--- config.mk ---
export PLATFORM = ihp-sg13g2
export DESIGN_NAME = fifo_stream_adapter
export DESIGN_NICKNAME = d
export VERILOG_FILES = /design/src/rtl/fifo_stream_adapter.sv
export SDC_FILE = /design/constraint.sdc
export NUM_CORES = 1
export LEC_CHECK = 0
export ABC_AREA = 0
export BUFFER_PORTS_ARGS = -buffer_cell sg13g2_buf_2
export CAP_MARGIN = 20
export CORE_AREA = 20 20 83 86
export CTS_CLUSTER_DIAMETER = 30
export DETAILED_ROUTE_END_ITERATION = 7
export DIE_AREA = 0 0 103 106
export PLACE_DENSITY_LB_ADDON = 0.2
export SKIP_CTS_REPAIR_TIMING = 1
export SYNTH_ARGS = -nofsm -noshare
export SYNTH_HDL_FRONTEND = slang
export SYNTH_SLANG_ARGS = --single-unit
export TNS_END_PERCENT = 20
--- constraint.sdc ---
create_clock -name clk_i -period 2.3 [get_ports clk_i]
set_input_delay 0.115 -clock clk_i [delete_from_list [all_inputs] [get_ports clk_i]]
set_output_delay 0.115 -clock clk_i [all_outputs]
set_load 0.005 [all_outputs]
--- src/rtl/fifo_stream_adapter.sv ---
`default_nettype none
// ============================================================================
// Module   : fifo_stream_adapter
// Brief    : Turns a show-ahead FIFO read port into a registered valid/ready
//            stream through a two-entry (main + skid) output buffer.
// Revision : 1.0 - initial release
// ============================================================================
module fifo_stream_adapter #(
    parameter int WIDTH = 10
) (
    input  logic             clk_i,
    input  logic             rst_ni,
    input  logic [WIDTH-1:0] fifo_data_i,
    input  logic             fifo_empty_i,
    output logic             fifo_rd_en_o,
    output logic             m_valid_o,
    input  logic             m_ready_i,
    output logic [WIDTH-1:0] m_data_o,
    output logic [1:0]       level_o
);

    typedef enum logic [1:0] {
        ST_EMPTY = 2'd0,
        ST_ONE   = 2'd1,
        ST_TWO   = 2'd2
    } state_e;

    state_e           r_state_q;
    state_e           w_state_d;
    logic [WIDTH-1:0] r_main_q;
    logic [WIDTH-1:0] w_main_d;
    logic [WIDTH-1:0] r_skid_q;
    logic [WIDTH-1:0] w_skid_d;
    logic             w_pop;
    logic             w_take;

    // Pop depends only on occupancy and FIFO status, never on m_ready_i.
    assign w_pop  = rst_ni && !fifo_empty_i && (r_state_q != ST_TWO);
    assign w_take = m_valid_o && m_ready_i;

    assign fifo_rd_en_o = w_pop;
    assign m_valid_o    = (r_state_q != ST_EMPTY);
    assign m_data_o     = r_main_q;
    assign level_o      = r_state_q;

    always_comb begin
        w_state_d = r_state_q;
        w_main_d  = r_main_q;
        w_skid_d  = r_skid_q;
        case (r_state_q)
            ST_ONE: begin
                if (w_pop && w_take) begin
                    w_main_d = fifo_data_i;
                end else if (w_pop) begin
                    w_skid_d  = fifo_data_i;
                    w_state_d = ST_TWO;
                end else if (w_take) begin
                    w_state_d = ST_EMPTY;
                end
            end
            ST_TWO: begin
                if (w_take) begin
                    w_main_d  = r_skid_q;
                    w_state_d = ST_ONE;
                end
            end
            default: begin
                // EMPTY, and the unused encoding 3 recovers as EMPTY
                if (w_pop) begin
                    w_main_d  = fifo_data_i;
                    w_state_d = ST_ONE;
                end else begin
                    w_state_d = ST_EMPTY;
                end
            end
        endcase
    end

    always_ff @(posedge clk_i or negedge rst_ni) begin
        if (!rst_ni) begin
            r_state_q <= ST_EMPTY;
            r_main_q  <= '0;
            r_skid_q  <= '0;
        end else begin
            r_state_q <= w_state_d;
            r_main_q  <= w_main_d;
            r_skid_q  <= w_skid_d;
        end
    end

endmodule
`default_nettype wire

# --- After elaboration in Yosys (flattened, before gate mapping) ---
# Index checks and enable logic that the tools add are counted.
# W data, S select, Z words.
classes:
  bitwise: 1
  muxes: 10
  eq_ne: 7
  n_reduce_logical: 10
op_table:
  columns: ["operator", "count"]
  rows:
  - ["$mux W10", 3]
  - ["$pmux W10 S2", 1]
  - ["$reduce_and A3 Y1", 3]
  - ["$mux W2", 4]
  - ["$ne A2 B2 Y1 const B", 4]
  - ["$logic_and A1 B1 Y1", 4]
  - ["$pmux W2 S2", 1]
  - ["$ne A3 B3 Y1 const B", 1]
  - ["$reduce_bool A3 Y1", 1]
  - ["$eq A2 B1 Y1 const B", 1]
  - ["$eq A2 B2 Y1 const B", 1]
  - ["$reduce_bool A2 Y1", 1]
  - ["$logic_not A1 Y1", 1]
  - ["$mux W1", 1]
  - ["$not A1 Y1", 1]
word_totals:
  reg_bits: 22
  word_cells: 31

# --- Logic depth before layout (Yosys ltp) ---
# Gate-level depths: netlist (run 1).
depth:
  ltp_word: 6
  ltp_mapped: 5
  depth_no_buf: 4

# --- Worst setup path before layout (run 1) ---
# No wires, ideal clock.
synth_path:
  path_type: "register -> register"
  startpoint: "register r_state_q[1] (netlist: level_o[1])"
  endpoint: "register r_main_q[0] (netlist: m_data_o[0])"
  path_slack_ns: 1.400
  required_time_ns: 2.178
  arrival_ns: 0.778
  stages_incl_launch_ff: 6
  synth_period_minus_slack_ns: 0.900
  path_cell_list: "dfrbpq_1 > nand2b_1 > or2_2 > nand3_1 > buf_8 > mux2_1"
synth_via:
  elab_chain_len: 5
  word_cells_on_any_way: 12
synth_rtl:
  columns: ["element", "line_no", "rtl"]
  rows:
  - ["from (decl)", "28", "state_e r_state_q;"]
  - ["from (signal assigned)", "85", "r_state_q <= w_state_d;"]
  - ["$ne A2 B2 Y1 or $reduce_bool A2 Y1 (tied branches)", "38, 42", null]
  - ["$logic_and A1 B1 Y1 (on tied branches)", "38, 39", null]
  - ["$logic_and A1 B1 Y1", "52", "if (w_pop && w_take) begin"]
  - ["$ne A2 B2 Y1 (no source line)", null, null]
  - ["$reduce_and A3 Y1 (no source line)", null, null]
  - ["to (signal assigned)", "86", "r_main_q <= w_main_d;"]
  - ["to (decl)", "30", "logic [WIDTH-1:0] r_main_q;"]
# Parallel ways exist; a longest one is shown, timed or not.
# A chain may end at the register's enable or synchronous reset.

# --- Worst setup path after layout (run 1) ---
layout_path:
  startpoint: "register r_state_q[1] (netlist: level_o[1])"
  endpoint: "register r_main_q[2] (netlist: m_data_o[2])"
# Same word-level chain as after synthesis.

==> out/summary.md, run 1 <==
The run finished with clean final reports. For the finished layout, the period the worst path requires is 1.31 ns. Dividing the detail-routed wire length by the instance count gives 27.0 um. The count of final max-slew check failures came out at 0.

For the hold slack, the log shows 0.106 ns. The fraction of power spent switching nets works out to 17.6%. Global routing consumed, over all layers together, 4.20% of the routing resources.

In this run, CTS created clock tree buffers numbering 5. The total area inside the core boundary comes to 3770 um^2. The number of design-rule violations left by the first detailed-router iteration was 15; the number of nets produced by synthesis was 88. The worst register-to-register path has a setup slack of 0.99 ns. Of the available clock period, the critical path in the final layout requires 57.0%. The tools report the number of antenna violations at the first check in global routing as 0.

The floorplan has 16 rows. The startpoint of the worst hold path was fifo_data_i[9]. The post-synthesis area per instance is 25.1 um^2. The run gives 757 as the number of global-route vias before repair. Height of the die: 106 um. The maximum buffer depth of the clock tree was 2. The floorplan step defined a die boundary enclosing 10900 um^2. The tools report the critical path endpoint category as a flip-flop. The cell internal power dissipation was 0.849 mW; the die outline width was 103 um. Measured against its own limit, the worst slew margin works out to 89.2%. In the routed design, unresolved DRC markers number 0. Clock skew on the completed layout was measured at 0.0128 ns. The startpoint of the worst-slack reg-to-reg timing path was level_o[1]. The routed wire length on Metal4 is 14 um, and the hold path depth is 2. In this run the power density over the cells is 480 nW/um^2. For the detailed-routed wire length on Metal3, the log shows 1.46 mm. After the last flow step, the layout net total stands at 125.

The logs give 3 for the detailed-routing iteration count for the pre-antenna-repair pass and 1.39 ns for the arrival time at the worst endpoint. The cell count of the worst reg-to-reg path is 5, and the number of warnings printed during yosys synthesis is 1. For the final hold violation count, the log shows 0. The run gives 222 as the total of fill cells in the finished design. Data on the critical path is required at its endpoint by 2.38 ns. The final layout contains routed wiring with a total length of 3.00 mm.

The effective utilization at floorplan is 49.1%, and the sequential area share after synthesis is 58.1%. The run gives 2150 um^2 as the finished layout cell area. For hold timing, the worst endpoint is r_skid_q[9]. The tools report the power spent charging and discharging nets as 0.181 mW.

The library cells used most frequently in the layout, excluding fill and tap cells, are sg13g2_buf_2, sg13g2_mux2_1, sg13g2_dfrbpq_1. Setup repair after global routing left no endpoint under its margin. The clock drives 22 sinks.

STA classifies the critical path startpoint as a flip-flop. The signed area change from the synthesized netlist to the final layout is 15.8%, and the portion of total power attributed to the clock network is 12.3%. The average vias per placed instance is 5.64, and the number of different library cells in the post-synthesis netlist is 17. In this run the critical register-to-register path is captured at m_data_o[2]. For this run the aggregate overflow at the end of global routing stands at 0. The part of the total power dissipated in combinational logic was 17.2%. Per report_power, the sequential group accounts for 70.6% of the total. Worst min-delay path category: in2reg. Setup violations remaining at the end of the flow were counted as 0. For the sum of routed wire segments on Metal2, the log shows 1.52 mm. Across all layers, the routed design uses 626 vias. Once detailed placement completed, the half-perimeter wirelength came to 2.35 mm.

The leakage power was 111 nW; the number of synthesized register bits was 22. The worst-margin pin slew was 0.270 ns. Commonest non-fill, non-tap cell in the layout: sg13g2_buf_2. The first-pass GRT wire length came out at 4.72 mm.

Once detail routing completed, the nets flagged for antenna violations numbered 0. Derived from the worst setup path, the maximum achievable clock frequency is 763 MHz. During placement, the flow inserted port buffers numbering 27. The cell count after synthesis came out at 74.

Of the cells placed in the final design, the portion with a size suffix greater than 1 is 31.5%. TritonCTS built the clock tree. Setup total negative slack: 0 ns. The congestion estimate from routability-driven global placement came to 0.528. For the number of well taps, the log shows 0. The run gives 0 as the max-capacitance violation count. The maximum number of pins on one net before global-route repair is 9.

Across the VDD grid, the largest voltage drop is 1980 uV. The run gives 28 as the count of pins on the block boundary. The clock reaches the later pin of the worst-skew pair after 0.20 ns.

The max-fanout violation count is 0, and the cell area after placement is 2090 um^2. The critical-path maximum fanout came out at 8. The number of antenna diodes in the final layout is 0. For the combined area of all synthesized cells, the log shows 1850 um^2.

Critical path class: reg2reg. The H-tree was split into 2 levels. The clock-pin transition on the worst setup and hold timing paths came out at 0.07 ns. The tree is rooted in a sg13g2_buf_2.
-- Yosys cell counts (all sizes together) --
cell	number	area [um^2]
a22oi	1	10.8
and2	1	9.07
buf	3	52.6
dfrbpq	22	1080
inv	1	5.44
mux2	31	564
nand2	4	29.0
nand2b	3	32.7
nand3	2	18.1
nor2	1	7.26
nor2b	1	9.07
o21ai	2	18.1
or2	2	20.0
-- cell type report --
cell class / count / area, um^2 / share of cell area, %
clock buffer: 5 / 45.4 / 2.11
clock inverter: 2 / 10.9 / 0.507
inverter: 1 / 5.44 / 0.254
timing repair buffer: 33 / 288 / 13.4
sequential: 22 / 1080 / 50.2
multi-input combinational: 48 / 719 / 33.5
-- worst max-delay path: stages (launching register included) --
cell,delay [ns]
sg13g2_dfrbpq_1,0.26
sg13g2_nand2b_1,0.23
sg13g2_or2_2,0.20
sg13g2_nand3_1,0.08
sg13g2_buf_1,0.22
sg13g2_mux2_1,0.21
-- power groups by stage --
stage                     clock network [mW]  registers, mW  logic, mW
after floorplan                            0          0.727      0.104
after global placement                     0          0.736      0.180
after detailed placement                   0          0.738      0.181
after CTS                              0.132          0.729      0.182
after global routing                   0.149          0.736      0.196
final                                  0.127          0.727      0.177
-- flip-flops by register name, summed over array words and instances (netlist names) --
name	flops
level_o	2
m_data_o	10
r_skid_q	10
-- how the worst max path moves through the flow --
stage,start,to
final,level_o[1],m_data_o[2]
after global routing,level_o[1],m_data_o[2]
after CTS,level_o[1],m_data_o[2]
after detailed placement,level_o[1],m_data_o[5]
after global placement,level_o[1],m_data_o[8]
after floorplan,level_o[1],m_data_o[0]
-- through the flow --
step / setup slack (ns) / std cells / util [%] / power (mW)
3_3_place_gp: 1.04 / 104 / 55.4 / 0.916
5_1_grt: 0.866 / 111 / 56.9 / 1.08
4_1_cts: 0.965 / 111 / 56.9 / 1.04
6_report: 0.990 / 111 / 56.9 / 1.03
2_1_floorplan: 1.40 / 74 / - / 0.831
3_5_place_dp: 0.990 / 104 / 55.4 / 0.919
-- layer usage --
layer   global-route usage, %  up-vias  share of wire (%)
Metal5                      0        -                  0
Metal4                      0        0               0.47
Metal3                   7.24        2                 49
Metal2                   9.93      274                 51
Metal1                      -      350                  -
-- logic make-up (layout without fill, tap and decap cells) --
kind of cell,after synthesis,after routing,synth area share [%]
compound gates,3,3,1.56
buf+inv,4,41,3.13
flops,22,22,58.1
mux,31,31,30.4
simple gates,14,14,6.75
Note: power is estimated with default switching activity, not from simulation.
==> inputs of run 2 (changes only) <==
--- a/config.mk
+++ b/config.mk
@@ -5,13 +5,13 @@
 export SDC_FILE = /design/constraint.sdc
 export NUM_CORES = 1
 export LEC_CHECK = 0
-export ABC_AREA = 0
+export ABC_AREA = 1
 export BUFFER_PORTS_ARGS = -buffer_cell sg13g2_buf_2
 export CAP_MARGIN = 20
-export CORE_AREA = 20 20 83 86
+export CORE_MARGIN = 20
+export CORE_UTILIZATION = 50
 export CTS_CLUSTER_DIAMETER = 30
 export DETAILED_ROUTE_END_ITERATION = 7
-export DIE_AREA = 0 0 103 106
 export PLACE_DENSITY_LB_ADDON = 0.2
 export SKIP_CTS_REPAIR_TIMING = 1
 export SYNTH_ARGS = -nofsm -noshare
==> constraint.sdc (replaced) <==
create_clock -name clk_i -period 1.3 [get_ports clk_i]
set_input_delay 0.065 -clock clk_i [delete_from_list [all_inputs] [get_ports clk_i]]
set_output_delay 0.065 -clock clk_i [all_outputs]
set_load 0.005 [all_outputs]
==> out/summary.md, run 2 <==
The min-delay analysis places its worst path in the category in2reg. The routed wire length on Metal4 is 13 um. The number of antenna violations at the first check in global routing came out at 0. The worst setup path is captured at a flip-flop. Setup repair after global routing left no endpoint under its margin.

Max-cap violations in this run came to 0. The tools report the count of pins on the block boundary as 28. The run finished with clean final reports. The fraction of synthesized cell area taken by the top area cell type was 54.9%. The die is 103 um tall. For this design the ratio of total power to cell area is 941 nW/um^2.

The average vias per placed instance is 5.34, and the routed wire length is 3.50 mm. The logs give 972 for the number of global-route vias before repair and 1.70 mm for the detailed-routed wire length on Metal3. The logs give 1960 um^2 for the combined area of all synthesized cells and 42 for the number of design-rule violations left by the first detailed-router iteration. Per report_power, the combinational group accounts for 23.4% of the total. The share of post-route cells with drive strength above 1 was 23.8%. The detailed router put a total of 1.79 mm of wire on Metal2. Once placement completed, the tool counted placed cells totaling 165. The synthesized netlist contains 15 unique library cells.

The detailed-routing iteration count for the pre-antenna-repair pass was 4. The number of nets produced by synthesis is 144, and the number of levels in the clock H-tree is 2. The logs give 0 for the residual overflow from global routing and 1.38 ns for the data required time at the worst endpoint.

Timing analysis after detailed placement gives a worst setup slack of 0.265 ns. The HPWL after detailed placement is 2.83 mm. Between clock sinks in the finished design, the worst skew comes to 0.00646 ns. The critical path is of the reg2reg type. The tools report the count of antenna diodes in the layout as 0. The tools report the sink of the worst hold path as r_skid_q[9].

For this design the total switching power over the nets is 0.503 mW. The effective utilization at floorplan was 55.4%; the port buffer count was 27. The worst-case IR drop observed on VDD is 7880 uV.

The remaining routing DRC violations came out at 0. In the post-synthesis netlist, the biggest area contributors are sg13g2_dfrbpq_1, sg13g2_nand2_1, sg13g2_nand3_1. For the final hold violation count, the log shows 0.

The longest clock path from root to sink contains 2 buffers. The clock period could shrink to 1.06 ns. The first-pass GRT wire length is 5.82 mm. In this run the critical register-to-register path is captured at m_data_o[0]. In this run the register-to-register setup slack is 0.24 ns. The hold path depth was 3; the number of standard cells in the layout, taps in and fillers out was 172. The number of nets in the layout was 186. The leading cell type by number of instances after synthesis is sg13g2_nand2_1. The number of warnings printed during yosys synthesis is 1.

Setup slack closes at 0.245 ns. The worst slew margin relative to its limit was 89.2%. The worst path uses 81.2% of the clock period. In this run the worst path has a maximum fanout of 7.

The tools report the launch point of the critical path as level_o[1]. The library cell occupying the most area in the post-synthesis netlist is sg13g2_dfrbpq_1. In the synthesized netlist, the cells that appear most often are sg13g2_nand2_1, sg13g2_dfrbpq_1, sg13g2_inv_1, sg13g2_nand3_1, sg13g2_a21oi_1.

Per report_power, the sequential group accounts for 66.5% of the total. The post-synthesis area per instance works out to 15.1 um^2. The floorplan has 15 rows. The tools report the startpoint of the worst-slack reg-to-reg timing path as level_o[1]. Measured along the x axis, the die boundary spans 103 um.

TritonCTS built the clock tree. The run gives 130 as the instance count of the mapped netlist. The flow inserted 0 tap cells. Data arrives at the worst endpoint at 1.14 ns. The placer congestion estimate is 0.495, and the highest achievable clock rate is 948 MHz.

The commonest non-fill, non-tap cell in the layout is sg13g2_nand2_1. Number of synthesized register bits: 22. The top cell types in the final layout, fill and taps aside, are sg13g2_nand2_1, sg13g2_buf_2, sg13g2_dfrbpq_1. The number of cells on the worst reg-to-reg path is 7. Summing the sequential cell areas from Yosys gives 54.9% of the chip area. The analysis attributes to cell leakage a power of 87.5 nW. Signed area change from the synthesized netlist to the final layout: 16.8%.

For this design, the sink count on the clock tree is 22. Across every metal layer, demand over resource in global routing totals 5.09%. The layout has 189 filler cells. Max-fanout violation count: 0.

The root buffer cell chosen for the clock tree is sg13g2_buf_2. The post-detailed-route wirelength per cell was 20.4 um; the detailed-route via count was 918. At the pin with the least slew margin, the transition time is 0.271 ns.

The portion of total power attributed to the clock network was 10.2%. The startpoint identified for the worst hold timing path is fifo_data_i[9]. The hold slack is 0.0438 ns, and the full die area is 10500 um^2. Setup violations remaining at the end of the flow were counted as 0. The fraction of power spent switching nets came out at 23.3%. Entering global routing, the biggest net connects 9 pins.

The clock-pin transition on the worst setup and hold timing paths came out at 0.07 ns. The total power is 2.16 mW, and the number of nets still failing antenna checks after routing is 0. The total CTS buffers is 5.

The tools report the cell internal power dissipation as 1.65 mW. The count of final max-slew check failures was 0; the setup total negative slack was 0 ns. In the synthesized netlist the dominant register cell turns out to be sg13g2_dfrbpq_1.

The tools report the kind of launch point of the worst setup path as a flip-flop. The region available for standard cell placement spans 3540 um^2. For the clock latency at the later pin of the worst-skew pair, the log shows 0.20 ns.
run 2: cell types whose count changed in the layout (fill, tap and decap cells not counted), sizes merged, moves of 2 or more:
cell / previous run / this run
buf: 38 / 46
nand2: 4 / 40
a21oi: 0 / 11
nand3: 2 / 12
nand2b: 3 / 0
nor2: 1 / 11
inv: 3 / 18
or2: 2 / 0
o21ai: 2 / 10
mux2: 31 / 0
run 2: area by class of cell:
| class | instances | area [um^2] | share of cell area, % |
|---|---|---|---|
| clock inverters | 2 | 10.9 | 0.475 |
| clock buffers | 5 | 45.4 | 1.98 |
| inverters | 16 | 98.0 | 4.28 |
| multi-input cells | 86 | 713 | 31.1 |
| repair buffers | 41 | 347 | 15.1 |
| flip-flops and latches | 22 | 1080 | 47.0 |
run 2: per-stage QoR:
step,instance area [um^2],util [%]
3_5_place_dp,2240,63.2
3_3_place_gp,2240,63.2
6_report,2290,64.8
2_1_floorplan,1960,-
5_1_grt,2290,64.8
4_1_cts,2290,64.8
run 2: worst max path at each step:
stage             endpoint  depth (start not counted)
2_1_floorplan  r_skid_q[9]                          7
3_3_place_gp   r_skid_q[8]                          6
3_5_place_dp   m_data_o[0]                          7
4_1_cts        m_data_o[0]                          7
5_1_grt        m_data_o[6]                          8
6_report       m_data_o[0]                          7
run 2: worst max-delay path, cell delays in order, from the launching register on:
cell and delay [ns]:
sg13g2_dfrbpq_1 0.25, sg13g2_nand2_2 0.12, sg13g2_nand2_1 0.05, sg13g2_nand3_1 0.18
sg13g2_nand2_2 0.09, sg13g2_buf_1 0.14, sg13g2_nand2_1 0.08, sg13g2_nand2_1 0.03
run 2: cells by family after synthesis:
family,after synthesis,share of synthesized area (%)
AO/OA/AOI/OAI,21,9.71
XOR/XNOR,1,0.740
buffers and inverters,22,8.70
flip-flops,22,54.9
AND/OR/NAND/NOR,64,25.9
run 2: routing by layer:
metal | GRT usage (%) | vias up | part of all wire (%)
Metal2 | 12.3 | 405 | 51
Metal5 | 0 | - | 0
Metal4 | 0 | 0 | 0.37
Metal3 | 8.51 | 4 | 48
Metal1 | - | 509 | -
run 2: power by group through the flow:
stage / sequential, mW / combinational, mW / clock, mW
2_1_floorplan: 1.44 / 0.282 / 0
3_3_place_gp: 1.44 / 0.499 / 0
3_5_place_dp: 1.45 / 0.513 / 0
4_1_cts: 1.44 / 0.514 / 0.227
5_1_grt: 1.46 / 0.585 / 0.248
6_report: 1.43 / 0.504 / 0.220
==> inputs of run 3 (changes only) <==
--- a/config.mk
+++ b/config.mk
@@ -5,11 +5,11 @@
 export SDC_FILE = /design/constraint.sdc
 export NUM_CORES = 1
 export LEC_CHECK = 0
-export ABC_AREA = 1
+export ABC_AREA = 0
 export BUFFER_PORTS_ARGS = -buffer_cell sg13g2_buf_2
 export CAP_MARGIN = 20
 export CORE_MARGIN = 20
-export CORE_UTILIZATION = 50
+export CORE_UTILIZATION = 47
 export CTS_CLUSTER_DIAMETER = 30
 export DETAILED_ROUTE_END_ITERATION = 7
 export PLACE_DENSITY_LB_ADDON = 0.2
==> constraint.sdc (replaced) <==
create_clock -name clk_i -period 0.9 [get_ports clk_i]
set_input_delay 0.045 -clock clk_i [delete_from_list [all_inputs] [get_ports clk_i]]
set_output_delay 0.045 -clock clk_i [all_outputs]
set_load 0.005 [all_outputs]
==> out/summary.md, run 3 (synthesis gave the netlist of run 1 again) <==
The time the final worst path needs with I/O delays and setup was 0.907 ns. At the later pin of the worst-skew pair, clock insertion delay measures 0.20 ns. Max-cap violations in this run came to 0. For the routed wire length, the log shows 3.04 mm. The buffer cell driving the clock tree root is sg13g2_buf_2.

The run gives 0 as the count of antenna diodes in the layout. After the flow finishes, the layout carries non-filler instances totaling 116. STA classifies the critical path startpoint as a flip-flop.

The run finished, with violations left. The die outline width was 103 um. The largest single stage delay on the critical path is 0.22 ns.

The worst min-delay path category was in2reg. Entering global routing, the biggest net connects 9 pins. The tools report the count of pins on the block boundary as 28. Including well taps, the total number of placed cells is 109. The final layout contains 130 nets. The longest clock path from root to sink contains 2 buffers.

For the HPWL after detailed placement, the log shows 2.38 mm. The checks that failed: setup timing. For the clock skew, the log shows 0.00614 ns. The tools report the number of nets still failing antenna checks after routing as 0. The logs give 0 for the final hold violation count and -0.00723 ns for the final worst-path setup slack. In the detailed route, the total length drawn on Metal4 is 4 um. TritonCTS built the clock tree. Detailed routing inserted a total of 647 vias.

STA classifies the critical path endpoint as a flip-flop. The first global-routing pass estimated 4.73 mm of wire. The critical path class is reg2reg. In the global route stage, overall resource usage came out at 4.37%.

The residual overflow from global routing is 0, and the total CTS buffers is 5. Data arrives at the worst endpoint at 0.99 ns. The height of the die was 103 um. Setup violations remaining at the end of the flow were counted as 4.

At the pin with the least slew margin, the transition time is 0.230 ns. The worst vdd rail ir drop is 3060 uV. The port buffer count works out to 27. STA puts the critical path data required time at 0.98 ns. In this run the power density over the cells is 1190 nW/um^2. The number of antenna violations at the first check in global routing is 0, and the highest achievable clock rate is 1100 MHz. With fillers left out, the area of the finished cells amounts to 2220 um^2. The count of final max-slew check failures was 0; the cell area after placement was 2140 um^2. The first TritonRoute pass finished after 2 iterations.

The area of the core is 3540 um^2, and the clock-pin transition on the worst setup and hold timing paths is 0.07 ns. The logs give 15 for the count of standard-cell rows and 10600 um^2 for the full die area. The number of design-rule violations left by the first detailed-router iteration was 34; the number of sinks on the clock net was 22. The library cells used most frequently in the layout, excluding fill and tap cells, are sg13g2_buf_2, sg13g2_mux2_1, sg13g2_dfrbpq_1. The average vias per placed instance was 5.58; the number of levels in the clock H-tree was 2. The logs give 0 for the max-fanout violation count and 0 for the number of well taps. Routability-driven placement finished with a final weighted congestion of 0.508. Summed over all cells, the static leakage comes to 96.5 nW. The detailed-routed wire length on Metal3 came out at 1.39 mm. Of all nets on the critical path, the largest fanout is 4. The commonest non-fill, non-tap cell in the layout was sg13g2_buf_2. The share of post-route cells with drive strength above 1 is 37.1%.

Fill cells in the final layout number 177. Measured against its own limit, the worst slew margin works out to 90.8%. Compared with the post-synthesis result, the final layout area differs by 19.7%. The sum of routed wire segments on Metal2 was 1.65 mm; the post-detailed-route wirelength per cell was 26.2 um. Final clock period utilization by the worst path: 101%. The tools report the remaining routing DRC violations as 0. The number of global-route vias before repair was 731.

Setup repair after global routing could not meet its margin everywhere. In this run the top signal layer used is Metal4. The slowest stage of the critical path is the sg13g2_dfrbpq_2 cell. Traced cell by cell, the critical path runs through nand2b_1, or2_2, nand3_1, buf_2, mux2_1. For this configuration, the core starts out at a cell density of 52.4%.
[run 3: critical path: cells and delay by family, from the launching register on]
family,cells,cell delay (ns)
buffers and inverters,1,0.11
multiplexers,1,0.15
flip-flops,1,0.22
AND/OR/NAND/NOR,3,0.32
[run 3: area by class of cell]
| class | instances | area [um^2] | share of cell area (%) |
|---|---|---|---|
| multi-input cells | 48 | 722 | 32.5 |
| inverters | 1 | 5.44 | 0.245 |
| clock inverters | 2 | 10.9 | 0.491 |
| flip-flops and latches | 22 | 1080 | 48.7 |
| clock buffers | 5 | 45.4 | 2.04 |
| repair buffers | 38 | 354 | 15.9 |
[run 3: final timing paths]
path,from,endpoint,slack [ns],depth (start not counted)
worst max-delay path,level_o[1],m_data_o[3],-0.007,5
worst min-delay path,fifo_data_i[7],r_skid_q[7],0.04,2
worst max register to register,level_o[1],m_data_o[3],-0.007,5
worst min register to register,m_data_o[5],m_data_o[5],0.32,1
max in group asynchronous,rst_ni,r_skid_q[3],0.36,3
min in group asynchronous,rst_ni,level_o[1],0.24,2
[run 3: per-stage QoR]
stage	utilization [%]	setup slack (ns)	setup TNS [ns]	hold WS, ns	power [mW]
6_report	62.7	-0.00723	-0.0232	0.0392	2.65
5_1_grt	62.7	-0.0542	-0.387	0.0196	2.77
4_1_cts	62.0	-0.0345	-0.214	0.0348	2.67
3_5_place_dp	60.4	-0.0205	-0.103	0.249	2.36
3_3_place_gp	60.4	0.0281	0	0.244	2.34
2_1_floorplan	-	0.000131	0	0.142	2.12
[run 3: layer usage]
metal	up-vias	global-route usage, %
Metal5	-	0
Metal1	362	-
Metal2	281	11.2
Metal4	0	0
Metal3	4	6.81
[run 3: where the power goes]
| group | total, mW | internal, mW | switching, mW |
|---|---|---|---|
| registers | 1.85 | 1.75 | 0.100 |
| logic | 0.483 | 0.325 | 0.157 |
| clock network | 0.318 | 0.118 | 0.201 |
